$ cat config.mk
export PLATFORM = asap7
export DESIGN_NAME = pes_pipe_adder
export DESIGN_NICKNAME = d
export VERILOG_FILES = /design/src/rtl/pes_adder_pkg.sv /design/src/rtl/pes_adder_slice.sv /design/src/rtl/pes_pipe_adder.sv
export SDC_FILE = /design/constraint.sdc
export NUM_CORES = 1
export LEC_CHECK = 0
export ABC_CLOCK_PERIOD_IN_PS = 610
export BUFFER_PORTS_ARGS = -buffer_cell BUFx4_ASAP7_75t_R
export CORE_MARGIN = 1
export CORE_UTILIZATION = 35
export CORNER = WC
export CTS_CLUSTER_SIZE = 20
export DETAILED_ROUTE_END_ITERATION = 8
export PLACE_DENSITY = 0.62
export SYNTH_ARGS = -nofsm -noshare
export SYNTH_HDL_FRONTEND = slang
export SYNTH_SLANG_ARGS = --single-unit
$ cat constraint.sdc
# times in ps, capacitances in fF
create_clock -name i_clk -period 610 [get_ports i_clk]
set_input_delay 183 -clock i_clk [delete_from_list [all_inputs] [get_ports i_clk]]
set_output_delay 183 -clock i_clk [all_outputs]
set_load 10 [all_outputs]
$ cat src/rtl/pes_adder_pkg.sv
// rtl/pes_adder_pkg.sv - shared constants and slice-width helper for the pipelined adder
//
// Contents:
//   PES_ADD / PES_SUB   operation mode encodings for i_mode
//   pes_slice_width()   slice width of a WIDTH/STAGES split, 0 when the split is illegal
`timescale 1ns/1ps

package pes_adder_pkg;

   localparam logic PES_ADD = 1'b0;
   localparam logic PES_SUB = 1'b1;

   // Returns 0 for an illegal configuration so the top level can refuse to
   // elaborate instead of silently truncating slices.
   function automatic int pes_slice_width(input int width, input int stages);
      if (stages < 1 || stages > width)
         return 0;
      if ((width % stages) != 0)
         return 0;
      return width / stages;
   endfunction

endpackage

$ cat src/rtl/pes_adder_slice.sv
// rtl/pes_adder_slice.sv - SW-bit combinational full adder, one pipeline slice
//
// Ports:
//   a, b   SW-bit operands (b already inverted for subtract)
//   cin    carry into the slice LSB
//   sum    SW-bit slice result
//   cout   carry out of the slice MSB
`timescale 1ns/1ps

module pes_adder_slice #(
   parameter int SW = 4
) (
   input  logic [SW-1:0] a,
   input  logic [SW-1:0] b,
   input  logic          cin,
   output logic [SW-1:0] sum,
   output logic          cout
);

   logic [SW:0] total;

   assign total = {1'b0, a} + {1'b0, b} + {{SW{1'b0}}, cin};
   assign sum   = total[SW-1:0];
   assign cout  = total[SW];

endmodule

$ cat src/rtl/pes_pipe_adder.sv
// rtl/pes_pipe_adder.sv - pipelined WIDTH-bit adder/subtractor, one slice per stage
//
// Ports:
//   i_clk, i_rst_n     clock, asynchronous active-low reset
//   i_valid, o_ready   input handshake
//   i_a, i_b           WIDTH-bit operands
//   i_cin              carry-in (add mode only)
//   i_mode             PES_ADD: a+b+cin, PES_SUB: a-b
//   o_valid, i_ready   output handshake
//   o_sum              WIDTH-bit result
//   o_carry            carry out of MSB (1 = no borrow when subtracting)
//   o_ovf              two's-complement signed overflow
`timescale 1ns/1ps

module pes_pipe_adder
   import pes_adder_pkg::*;
#(
   parameter int WIDTH  = 16,
   parameter int STAGES = 4
) (
   input  logic             i_clk,
   input  logic             i_rst_n,
   input  logic             i_valid,
   output logic             o_ready,
   input  logic [WIDTH-1:0] i_a,
   input  logic [WIDTH-1:0] i_b,
   input  logic             i_cin,
   input  logic             i_mode,
   output logic             o_valid,
   input  logic             i_ready,
   output logic [WIDTH-1:0] o_sum,
   output logic             o_carry,
   output logic             o_ovf
);

   localparam int SW   = pes_slice_width(WIDTH, STAGES);
   localparam int LAST = STAGES - 1;

   if (SW < 1) begin : g_bad_cfg
      $error("pes_pipe_adder: WIDTH must be a non-zero multiple of STAGES");
   end

   // Pipeline registers. Every stage carries full-width operands and a
   // full-width partial sum; slices below k are final, slices above k are
   // still operands waiting for their turn.
   logic [STAGES-1:0] v_q;
   logic [STAGES-1:0] c_q;
   logic [WIDTH-1:0]  a_q [STAGES];
   logic [WIDTH-1:0]  b_q [STAGES];
   logic [WIDTH-1:0]  s_q [STAGES];
   logic              ovf_q;

   // Per-stage combinational view: what stage k sees and what it will store.
   logic [WIDTH-1:0]  a_d  [STAGES];
   logic [WIDTH-1:0]  b_d  [STAGES];
   logic [WIDTH-1:0]  s_d  [STAGES];
   logic [WIDTH-1:0]  s_nx [STAGES];
   logic [STAGES-1:0] cin_d;
   logic [STAGES-1:0] cout_d;

   logic en;
   logic accept;
   logic ovf_nx;

   // The whole pipe moves as one; it only holds when a result is waiting
   // and the consumer is not taking it.
   assign en      = !v_q[LAST] || i_ready;
   assign accept  = i_valid && en;
   assign o_ready = en;

   for (genvar k = 0; k < STAGES; k++) begin : g_stage
      logic [SW-1:0]    slice_sum;
      logic [WIDTH-1:0] slice_mask;

      if (k == 0) begin : g_first
         // Subtract is a + ~b + 1, so the inversion happens once at entry and
         // the forced carry replaces i_cin.
         assign a_d[k]   = i_a;
         assign b_d[k]   = (i_mode == PES_SUB) ? ~i_b : i_b;
         assign cin_d[k] = (i_mode == PES_SUB) ? 1'b1 : i_cin;
         assign s_d[k]   = '0;
      end else begin : g_next
         assign a_d[k]   = a_q[k-1];
         assign b_d[k]   = b_q[k-1];
         assign cin_d[k] = c_q[k-1];
         assign s_d[k]   = s_q[k-1];
      end

      pes_adder_slice #(
         .SW (SW)
      ) u_slice (
         .a    (a_d[k][k*SW +: SW]),
         .b    (b_d[k][k*SW +: SW]),
         .cin  (cin_d[k]),
         .sum  (slice_sum),
         .cout (cout_d[k])
      );

      // Merge the new slice into the partial sum without disturbing the
      // slices already resolved by earlier stages.
      assign slice_mask = WIDTH'({SW{1'b1}}) << (k * SW);
      assign s_nx[k]    = (s_d[k] & ~slice_mask) | (WIDTH'(slice_sum) << (k * SW));
   end

   // Overflow only needs the MSB of A, effective B and the final sum, all of
   // which are visible at the last stage's inputs.
   assign ovf_nx = (a_d[LAST][WIDTH-1] == b_d[LAST][WIDTH-1]) &&
                   (s_nx[LAST][WIDTH-1] != a_d[LAST][WIDTH-1]);

   always_ff @(posedge i_clk or negedge i_rst_n) begin
      if (!i_rst_n) begin
         v_q   <= '0;
         c_q   <= '0;
         ovf_q <= 1'b0;
         for (int k = 0; k < STAGES; k++) begin
            a_q[k] <= '0;
            b_q[k] <= '0;
            s_q[k] <= '0;
         end
      end else if (en) begin
         v_q[0] <= accept;
         for (int k = 1; k < STAGES; k++) begin
            v_q[k] <= v_q[k-1];
         end
         // Bubbles advance through the data path too; their contents are
         // simply never qualified by a valid bit.
         for (int k = 0; k < STAGES; k++) begin
            a_q[k] <= a_d[k];
            b_q[k] <= b_d[k];
            s_q[k] <= s_nx[k];
            c_q[k] <= cout_d[k];
         end
         ovf_q <= ovf_nx;
      end
   end

   assign o_valid = v_q[LAST];
   assign o_sum   = s_q[LAST];
   assign o_carry = c_q[LAST];
   assign o_ovf   = ovf_q;

endmodule

==> results.md, run 1 <==
- R2R depth: 8
- Cells after Synth: 411
- DIE AREA: 253 µm²
- Simple-Gate Fraction of Synth Area: 13.8%
- Filler cell count: 919
- Postcts setup bufs: 0
- CTS Buf Count: 9
- Number of DRC violations after detailed-routing iteration 0: 99
- Number of port buffers: 57
- Share of layout cells above drive strength 1: 33.3%
- GRT Total Usage: 5.43%
- Clock Sinks: 97
- Detail Route Antenna Nets: 0
- Vias/cell: 5.65
- Cts-stage hold buffer count: 0
- Pin count of the biggest net entering global routing: 55
- Distinct cells, synth: 27
- Seq/Total Area, Yosys: 54.4%
- WL final: 1.02 mm
- Drt pass-1 iters: 4
- Ys Warns: 1
- Post-layout min period: 548 ps
- TritonCTS clock tree: built
- Synthesized cell area: 67.6 µm²
- Worst skew pair latency: 94 ps
- Worst Skew: 7.18 ps
- I/O pins: 58
- Largest family of logic cells by synthesized area: compound AO/OA/AOI/OAI gates
- Hold path depth: 1
- Crit Path Class: in -> out
- Status: complete, no violations
- Final Hold Viols: 0
- Fin. max-slew vios: 0
- Fin area: 81.2 µm²
- Initial Util: 35.5%
- Final Cycle Share: 89.9%
- First-pass GRT wire length: 1.78 mm
- Drt drc: 0
- Vias in the first global route: 3781
- Syn Area/Cell: 0.164 µm²
- P&R area growth vs syn: 20.2%
- Net count, final: 609
- Routed length per placed instance: 1.52 µm
- Worst path arrival time: 365 ps
- Power Dens Cells: 8530 nW/µm²
- Compound-gate portion of the synthesized area: 15.1%
- Unrepaired setup endpoints after global routing: false
- Yosys reg bits: 97
- FMAX: 1820 MHz
- DP HPWL: 739 µm
- H-tree depth: 3
- Hold Slack: 75.1 ps
- Post-Place Cell Area: 79.4 µm²
- Startpoint Class: input pin
- Leak: 687 nW
- Max-Cap Viols: 0
- GRT overflow: 0
- Relative slew slack: 34.7%
- DR vias: 3771
- Combined area of the multi-input logic cells: 27.0 µm²
- Die X: 15.9 µm
- Setup crit end kind: primary output
- Max IR drop VDD: 0.00206 V
- Root Buffer: BUFx4
- WP data required: 427 ps
- # diodes: 0
- Worst-path fanout max: 23
- Post-synthesis xor/xnor area fraction: 5.98%
- Core Area: 190 µm²
- GPL Wtd Cong: 0.532
- Overall power: 0.693 mW
- HP Class: reg -> reg
- Final setup fails: 0
- Chip height: 15.9 µm
- Adder-cell share of the synthesized area: 5.07%
- CTS resizes: 0
- Worst-path clk slew: 41 ps
- CTS max path bufs: 2
- Worst-margin pin slew: 209 ps
- Most frequent cells in the layout: DFFASRHQNx1, TIEHIx1, BUFx4
- Total negative slack: 0 ps
- Site row count: 51
- Flip-flop and latch area: 36.8 µm²
==> stage by stage <==
step,util [%],instances,worst slack (ps)
floorplan,-,507,3.85
detailed placement,41.7,651,34.3
global route,42.7,667,50.1
CTS,42.7,667,61.4
finish,42.7,667,61.6
global placement,41.7,651,39.9
==> cell type report <==
class | count | area share [%]
repair buffers | 65 | 8.06
inverters | 41 | 2.32
flip-flops and latches | 97 | 45.3
tie cells | 97 | 5.22
multi-input cells | 249 | 33.2
clock buffers | 13 | 1.94
clock inverters | 3 | 0.305
well taps | 102 | 3.66
==> cells by family after synthesis <==
family | Yosys count
adder cells (fa/ha/maj) | 20
buffers and inverters | 64
other | 1
XOR/XNOR | 25
AND/OR/NAND/NOR | 106
AO/OA/AOI/OAI | 98
flip-flops | 97
==> registers in the layout (all words and copies together), names as in the netlist <==
| name | cells |
|---|---|
| a_d | 24 |
| b_d | 24 |
| s_d | 24 |
| o_sum | 16 |
| c_q | 4 |
| v_q | 4 |
| o_ovf | 1 |
==> power breakdown <==
group	internal [mW]	total, mW	switching (mW)
clock	0.0390	0.0855	0.0465
combinational	0.150	0.324	0.174
sequential	0.242	0.283	0.0412
total	0.431	0.693	0.262
==> worst paths after layout <==
kind / slack, ps / to / startpoint
setup / recovery: 62 / o_ready / i_ready
max in group asynchronous: 340 / s_d[23]$_DFFE_PN0P_ / i_rst_n
min in group asynchronous: 114 / s_d[33]$_DFFE_PN0P_ / i_rst_n
setup reg to reg: 142 / o_sum[15]$_DFFE_PN0P_ / b_d[12]$_DFFE_PN0P_
hold / removal: 75 / b_d[13]$_DFFE_PN0P_ / b_d[29]$_DFFE_PN0P_
hold reg to reg: 75 / b_d[13]$_DFFE_PN0P_ / b_d[29]$_DFFE_PN0P_
==> worst max-delay path: stages <==
cell    delay [ps]
BUFx4           35
NOR2x1          36
INVx6           41
BUFx4           68
==> Yosys cell counts, drive strengths merged <==
master	count	area, µm²
AND2	43	3.76
AND3	1	0.0875
AND4	2	0.204
AO21	33	2.89
AO221	1	0.160
AOI21	34	3.97
AOI211	1	0.175
BUF	23	1.97
DFFASRHQN	97	36.8
FA	11	2.25
INV	41	1.82
MAJ	9	1.18
NAND2	30	2.62
NOR2	28	2.45
OA21	27	2.76
OA211	1	0.117
OAI22	1	0.146
OR2	1	0.0875
OR3	1	0.0875
TIEHI	1	0.0437
XNOR2	9	1.44
XOR2	16	2.60
==> metal layers <==
metal,global-route usage [%],vias to the layer above,wire (µm)
M6,0,0,0
M7,0,-,0
M2,13.0,2130,428
M4,1.71,39,60
M5,1.86,0,39
M3,10.2,137,487
M1,-,1465,-
(Power assumes the default switching activity.)
==> inputs of run 2 (changes only) <==
Settings changed: ABC_AREA set to 1, SKIP_LAST_GASP set to 1.
==> run 2 against run 1 <==
  * Area after synthesis increased by 0.13%
  * Non-clock buffer count decreased by 2
  * First-iteration DRC count increased by 46%
  * Routed wire length increased by 4.7%
  * Clock skew increased by 0.32 ps
  * Die area increased by 0.11%
  * Core utilization decreased by 0.067 points
  * Synthesized cell count increased by 5.1%
  * Power increased by 4.1%
  * Design area increased by 0.23%
  * Count of clock-buffer cells in the layout increased by 1
  * Setup slack improved by 52 ps
  * Critical path type unchanged
==> results.md, run 2 <==
- Status: complete, no violations
- Ys Warns: 1
- WL final: 1.06 mm
- Leak: 681 nW
- Cts-stage hold buffer count: 0
- # diodes: 0
- Vias/cell: 5.72
- Chip height: 15.9 µm
- Worst-path clk slew: 39 ps
- Clock Sinks: 97
- Yosys top cell by area: DFFASRHQNx1
- HP Class: reg -> reg
- Overall power: 0.721 mW
- CTS max path bufs: 2
- Drt pass-1 iters: 4
- CTS resizes: 0
- Share of layout cells above drive strength 1: 22.3%
- DP HPWL: 752 µm
- Setup ws final: 113 ps
- GRT overflow: 0
- Startpoint Class: input pin
- Top FF cell, synth: DFFASRHQNx1
- Setup crit end kind: primary output
- FMAX: 2010 MHz
- H-tree depth: 3
- Sw frac: 39.1%
- Die X: 15.9 µm
- Drt drc: 0
- Post-layout util: 42.6%
- Cells after Synth: 432
- Root Buffer: BUFx4
- Worst path arrival time: 314 ps
- Clock power frac: 12.7%
- Fin. max-slew vios: 0
- Crit Path Class: in -> out
- Unrepaired setup endpoints after global routing: false
- First-pass GRT wire length: 1.82 mm
- Yosys top cell area share: 54.3%
- Final Cycle Share: 81.4%
- Synthesized cell area: 67.7 µm²
- WP data required: 427 ps
- Worst-margin pin slew: 284 ps
- Switching pwr: 0.282 mW
- Total negative slack: 0 ps
- Async set-reset flop share out of synthesis: 100%
- GRT Total Usage: 5.59%
- Site row count: 51
- Power Dens Cells: 8860 nW/µm²
- Syn Area/Cell: 0.157 µm²
- Relative slew slack: 11.2%
- Pint: 0.438 mW
- Yosys reg bits: 97
- TritonCTS clock tree: built
- Seq/Total Area, Yosys: 54.3%
- Postcts setup bufs: 0
- Worst skew pair latency: 97 ps
- Distinct cells, synth: 24
- Number of port buffers: 57
- Synth top cells by count: DFFASRHQNx1, AO21x1, NOR2x1, INVx1, XOR2x2
- Initial Util: 35.4%
- Max IR drop VDD: 0.00213 V
- Sequential Power Share: 39.3%
- Pin count of the biggest net entering global routing: 94
- Worst Skew: 7.50 ps
- Worst-path fanout max: 2
- Number of DRC violations after detailed-routing iteration 0: 145
- Cell with the most instances after synthesis: DFFASRHQNx1
- Routed length per placed instance: 1.55 µm
- Vias in the first global route: 3966
- DIE AREA: 253 µm²
- Detail Route Antenna Nets: 0
- P&R area growth vs syn: 20.3%
- GPL Wtd Cong: 0.520
- DR vias: 3917
- Synth area leaders: DFFASRHQNx1, AO21x1, NOR2x1, XOR2x2, INVx1
- Final Hold Viols: 0
- CTS Buf Count: 9
- Final setup fails: 0
- Max-Cap Viols: 0
- Most frequent cells in the layout: DFFASRHQNx1, TIEHIx1, AO21x1
- Logic pwr share: 48.0%
- I/O pins: 58
- Net count, final: 627
- Post-layout min period: 497 ps
- Core Area: 191 µm²
- Pre-CTS setup slack: 65.9 ps
## run 2: cell types whose count changed in the layout (fill, tap and decap cells not counted), moves of 22 or more
cell,previous run,this run
AO21x1,33,95
NOR2x1,28,63
NAND2x1,30,7
AOI21x1,34,5
OA21x2,27,5
AND2x2,43,16
## run 2: power by group through the flow
stage	sequential [mW]	clock (mW)	combinational [mW]
6_report	0.284	0.0916	0.346
5_1_grt	0.289	0.0974	0.366
4_1_cts	0.284	0.0933	0.349
3_5_place_dp	0.289	0	0.348
3_3_place_gp	0.288	0	0.345
2_1_floorplan	0.283	0	0.297
## run 2: area by class of cell
| type | instances | area, µm² |
|---|---|---|
| inverter | 55 | 2.46 |
| sequential | 97 | 36.8 |
| clock buffer | 14 | 1.75 |
| multi-input combinational | 255 | 26.6 |
| tap | 102 | 2.97 |
| clock inverter | 2 | 0.204 |
| tie | 97 | 4.24 |
| fill | 981 | 110 |
| timing repair buffer | 63 | 6.44 |
## run 2: kinds of logic (layout without fill, tap and decap cells)
family | after synthesis | count (layout) | share of synthesized area, %
AO/OA/AOI/OAI | 128 | 128 | 18.0
XOR/XNOR | 25 | 25 | 5.97
adder cells (fa/ha/maj) | 13 | 13 | 3.71
buffers and inverters | 79 | 134 | 6.36
flip-flops | 97 | 97 | 54.3
other | 1 | 97 | 0.0646
AND/OR/NAND/NOR | 89 | 89 | 11.6
## run 2: layer usage
| layer | vias up | wire, µm | track usage (%) |
|---|---|---|---|
| M7 | - | 0 | 0 |
| M6 | 0 | 0 | 0 |
| M5 | 0 | 46 | 2.50 |
| M4 | 35 | 77 | 1.82 |
| M3 | 155 | 502 | 10.5 |
| M2 | 2205 | 437 | 12.7 |
| M1 | 1522 | - | - |
## run 2: path summary, 6_finish.rpt
path                                     from  slack [ps]  cells after the start               endpoint
min in group asynchronous             i_rst_n          97                      1  o_sum[14]$_DFFE_PN0P_
max in group asynchronous             i_rst_n         370                      2    b_d[37]$_DFFE_PN0P_
min reg2reg                v_q[2]$_DFFE_PN0P_          81                      1     v_q[3]$_DFFE_PN0P_
min                        v_q[2]$_DFFE_PN0P_          81                      1     v_q[3]$_DFFE_PN0P_
max                                   i_ready         113                      4                o_ready
max reg2reg                c_q[2]$_DFFE_PN0P_         140                      8  o_sum[15]$_DFFE_PN0P_
## run 2: worst max-delay path: stages
cell and delay [ps]:
BUFx4 38, NOR2x2 23, INVx5 14, BUFx4 54
## run 2: through the flow
| stage | instances | instance area (µm²) | hold WS [ps] |
|---|---|---|---|
| floorplan | 528 | 71.9 | 78.9 |
| global placement | 669 | 79.4 | 82.5 |
| detailed placement | 669 | 79.4 | 83.2 |
| CTS | 685 | 81.4 | 80.3 |
| global route | 685 | 81.4 | 84.5 |
| finish | 685 | 81.4 | 81.0 |
==> inputs of run 3 (changes only) <==
Settings changed: ABC_CLOCK_PERIOD_IN_PS 610 to 430.
Clock period 610 ps to 430 ps, I/O delays scaled along.
==> run 3 against run 2 <==
  * Combinational power is 46% higher
  * Clock skew is 0.52 ps higher
  * Hold slack worse by 42 ps
  * Clock power is 31% higher
  * Sequential share of layout area is 0.75 points lower
  * Critical path depth is 4 higher
  * Via count is 1.6% higher
  * Routed wire length is 3.5% higher
  * Core utilization is 0.72 points higher
  * Count of clock-buffer cells in the layout is 3 lower
  * Register-to-register slack worse by 140 ps
  * Critical path type is now reg -> reg
  * Largest power group unchanged
==> results.md, run 3 (synthesis gave the netlist of run 2 again) <==
- WP data required: 501 ps
- Max IR drop VDD: 0.00270 V
- Crit-path max cell delay: 88 ps
- Root Buffer: BUFx4
- Drt pass-1 iters: 3
- Final setup fails: 0
- Core Area: 191 µm²
- Leak: 706 nW
- FMAX: 2350 MHz
- GRT Total Usage: 5.75%
- Unrepaired setup endpoints after global routing: true
- DP HPWL: 809 µm
- Chip height: 15.9 µm
- Max-Cap Viols: 0
- Net count, final: 644
- Logic pwr share: 49.1%
- Reg2reg end: o_sum[15]$_DFFE_PN0P_
- Detail Route Antenna Nets: 0
- Final Cycle Share: 98.8%
- Final Hold Viols: 0
- Relative slew slack: 38.1%
- Initial Util: 35.4%
- Clock power frac: 11.7%
- Worst-margin pin slew: 198 ps
- Most frequent cells in the layout: DFFASRHQNx1, TIEHIx1, AO21x1
- Crit Path Class: reg -> reg
- Sequential Power Share: 39.2%
- Power Dens Cells: 12400 nW/µm²
- Worst-path fanout max: 3
- CTS max path bufs: 2
- Reg-to-reg startpoint: b_d[12]$_DFFE_PN0P_
- Clock Sinks: 97
- Filler cell count: 965
- Crit-path slowest cell: DFFASRHQNx1
- Status: complete, no violations
- R2R depth: 8
- CTS Buf Count: 9
- Pin count of the biggest net entering global routing: 37
- Vias in the first global route: 3918
- HP Class: in -> async
- CP endpoint: o_sum[15]$_DFFE_PN0P_
- Worst-path clk slew: 43 ps
- Vias/cell: 5.67
- Worst Skew: 8.02 ps
- Startpoint Class: flip-flop
- Sw frac: 39.7%
- Number of port buffers: 57
- I/O pins: 58
- Drt drc: 0
- Worst R2R Setup Slack: 5 ps
- Fin. max-slew vios: 0
- TritonCTS clock tree: built
- First-pass GRT wire length: 1.85 mm
- Cell Chain, Critical Path: INVx1, FAx1, INVx1, OA21x2, OA21x2, FAx1, NOR2x1, AO21x1
- Routed length per placed instance: 1.57 µm
- GPL Wtd Cong: 0.530
- Switching pwr: 0.408 mW
- DR vias: 3978
- Worst skew pair latency: 99 ps
- Setup crit end kind: flip-flop
- Hold Slack: 38.6 ps
- Post-layout util: 43.3%
- WL final: 1.10 mm
- Number of DRC violations after detailed-routing iteration 0: 89
- Share of layout cells above drive strength 1: 24.7%
- Overall power: 1.03 mW
- Site row count: 51
- Die X: 15.9 µm
- H-tree depth: 3
- GRT overflow: 0
- Pint: 0.618 mW
- Post-layout min period: 425 ps
- DIE AREA: 253 µm²
- Total negative slack: 0 ps
- # diodes: 0
- P&R area growth vs syn: 22.3%
- Worst setup startpoint: b_d[12]$_DFFE_PN0P_
- Worst path arrival time: 496 ps
==> run 3: cell count changes in the layout (fill, tap and decap cells not counted) <==
cell and change:
BUFx2 +8, BUFx3 +5, BUFx6f +3, INVx4 +3, BUFx4 -2, BUFx10 -1
BUFx4f +1, BUFx5 +1, BUFx8 -1, INVx1 -1, INVx2 +1, INVx5 +1
INVx6 -1
==> run 3: layout make-up <==
| class | count | area [µm²] | share of cell area, % |
|---|---|---|---|
| tie cells | 97 | 4.24 | 5.13 |
| clock buffers | 11 | 1.30 | 1.57 |
| inverters | 55 | 2.48 | 2.99 |
| flip-flops and latches | 97 | 36.8 | 44.4 |
| well taps | 102 | 2.97 | 3.59 |
| multi-input cells | 255 | 26.6 | 32.1 |
| clock inverters | 5 | 0.452 | 0.546 |
| repair buffers | 80 | 8.00 | 9.67 |
==> run 3: per-stage QoR <==
stage	worst slack, ps	instance area (µm²)	cells
floorplan	-39.5	72.2	528
global placement	-19.8	80.7	682
detailed placement	-22.3	80.7	682
CTS	-5.89	82.6	700
global route	-11.7	82.8	702
finish	5.11	82.8	702
==> run 3: routing by layer <==
metal / share of wire [%] / GRT usage, % / routed length, µm / vias to the layer above
M3: 47 / 10.8 / 517 / 125
M6: 0 / 0 / 0 / 0
M1: - / - / - / 1555
M2: 42 / 13.2 / 467 / 2263
M7: 0 / 0 / 0 / -
M4: 6.6 / 2.19 / 73 / 35
M5: 3.9 / 2.24 / 43 / 0
==> run 3: worst min path at each step <==
stage                       endpoint  slack, ps  depth (start not counted)
4_1_cts          b_d[14]$_DFFE_PN0P_         35                          1
2_1_floorplan    s_d[20]$_DFFE_PN0P_         79                          1
6_report       o_sum[13]$_DFFE_PN0P_         39                          1
3_5_place_dp     s_d[17]$_DFFE_PN0P_         83                          1
3_3_place_gp     s_d[17]$_DFFE_PN0P_         83                          1
5_1_grt           s_d[9]$_DFFE_PN0P_         31                          1
==> run 3: power by group through the flow <==
| stage | Clock (mW) | Combinational, mW | Sequential [mW] |
|---|---|---|---|
| finish | 0.120 | 0.504 | 0.403 |
| global route | 0.129 | 0.531 | 0.409 |
| CTS | 0.122 | 0.504 | 0.404 |
| detailed placement | 0 | 0.501 | 0.410 |
| global placement | 0 | 0.497 | 0.409 |
| floorplan | 0 | 0.423 | 0.402 |
==> run 3: what timing repair did <==
item / CTS / global route
hold buffers: 0 / 0
pin swaps: 2 / 5
setup buffers: 2 / 2
cloned: 0 / 0
gates resized for setup: 2 / 2
endpoints found under the setup margin: 3 / 4
==> run 3: critical path, delay by kind of cell, from the launching register on <==
kind / cells / cell delay [ps]
buffers and inverters: 2 / 54
flip-flops: 1 / 88
adder cells (fa/ha/maj): 2 / 121
AND/OR/NAND/NOR: 1 / 22
AO/OA/AOI/OAI: 3 / 113
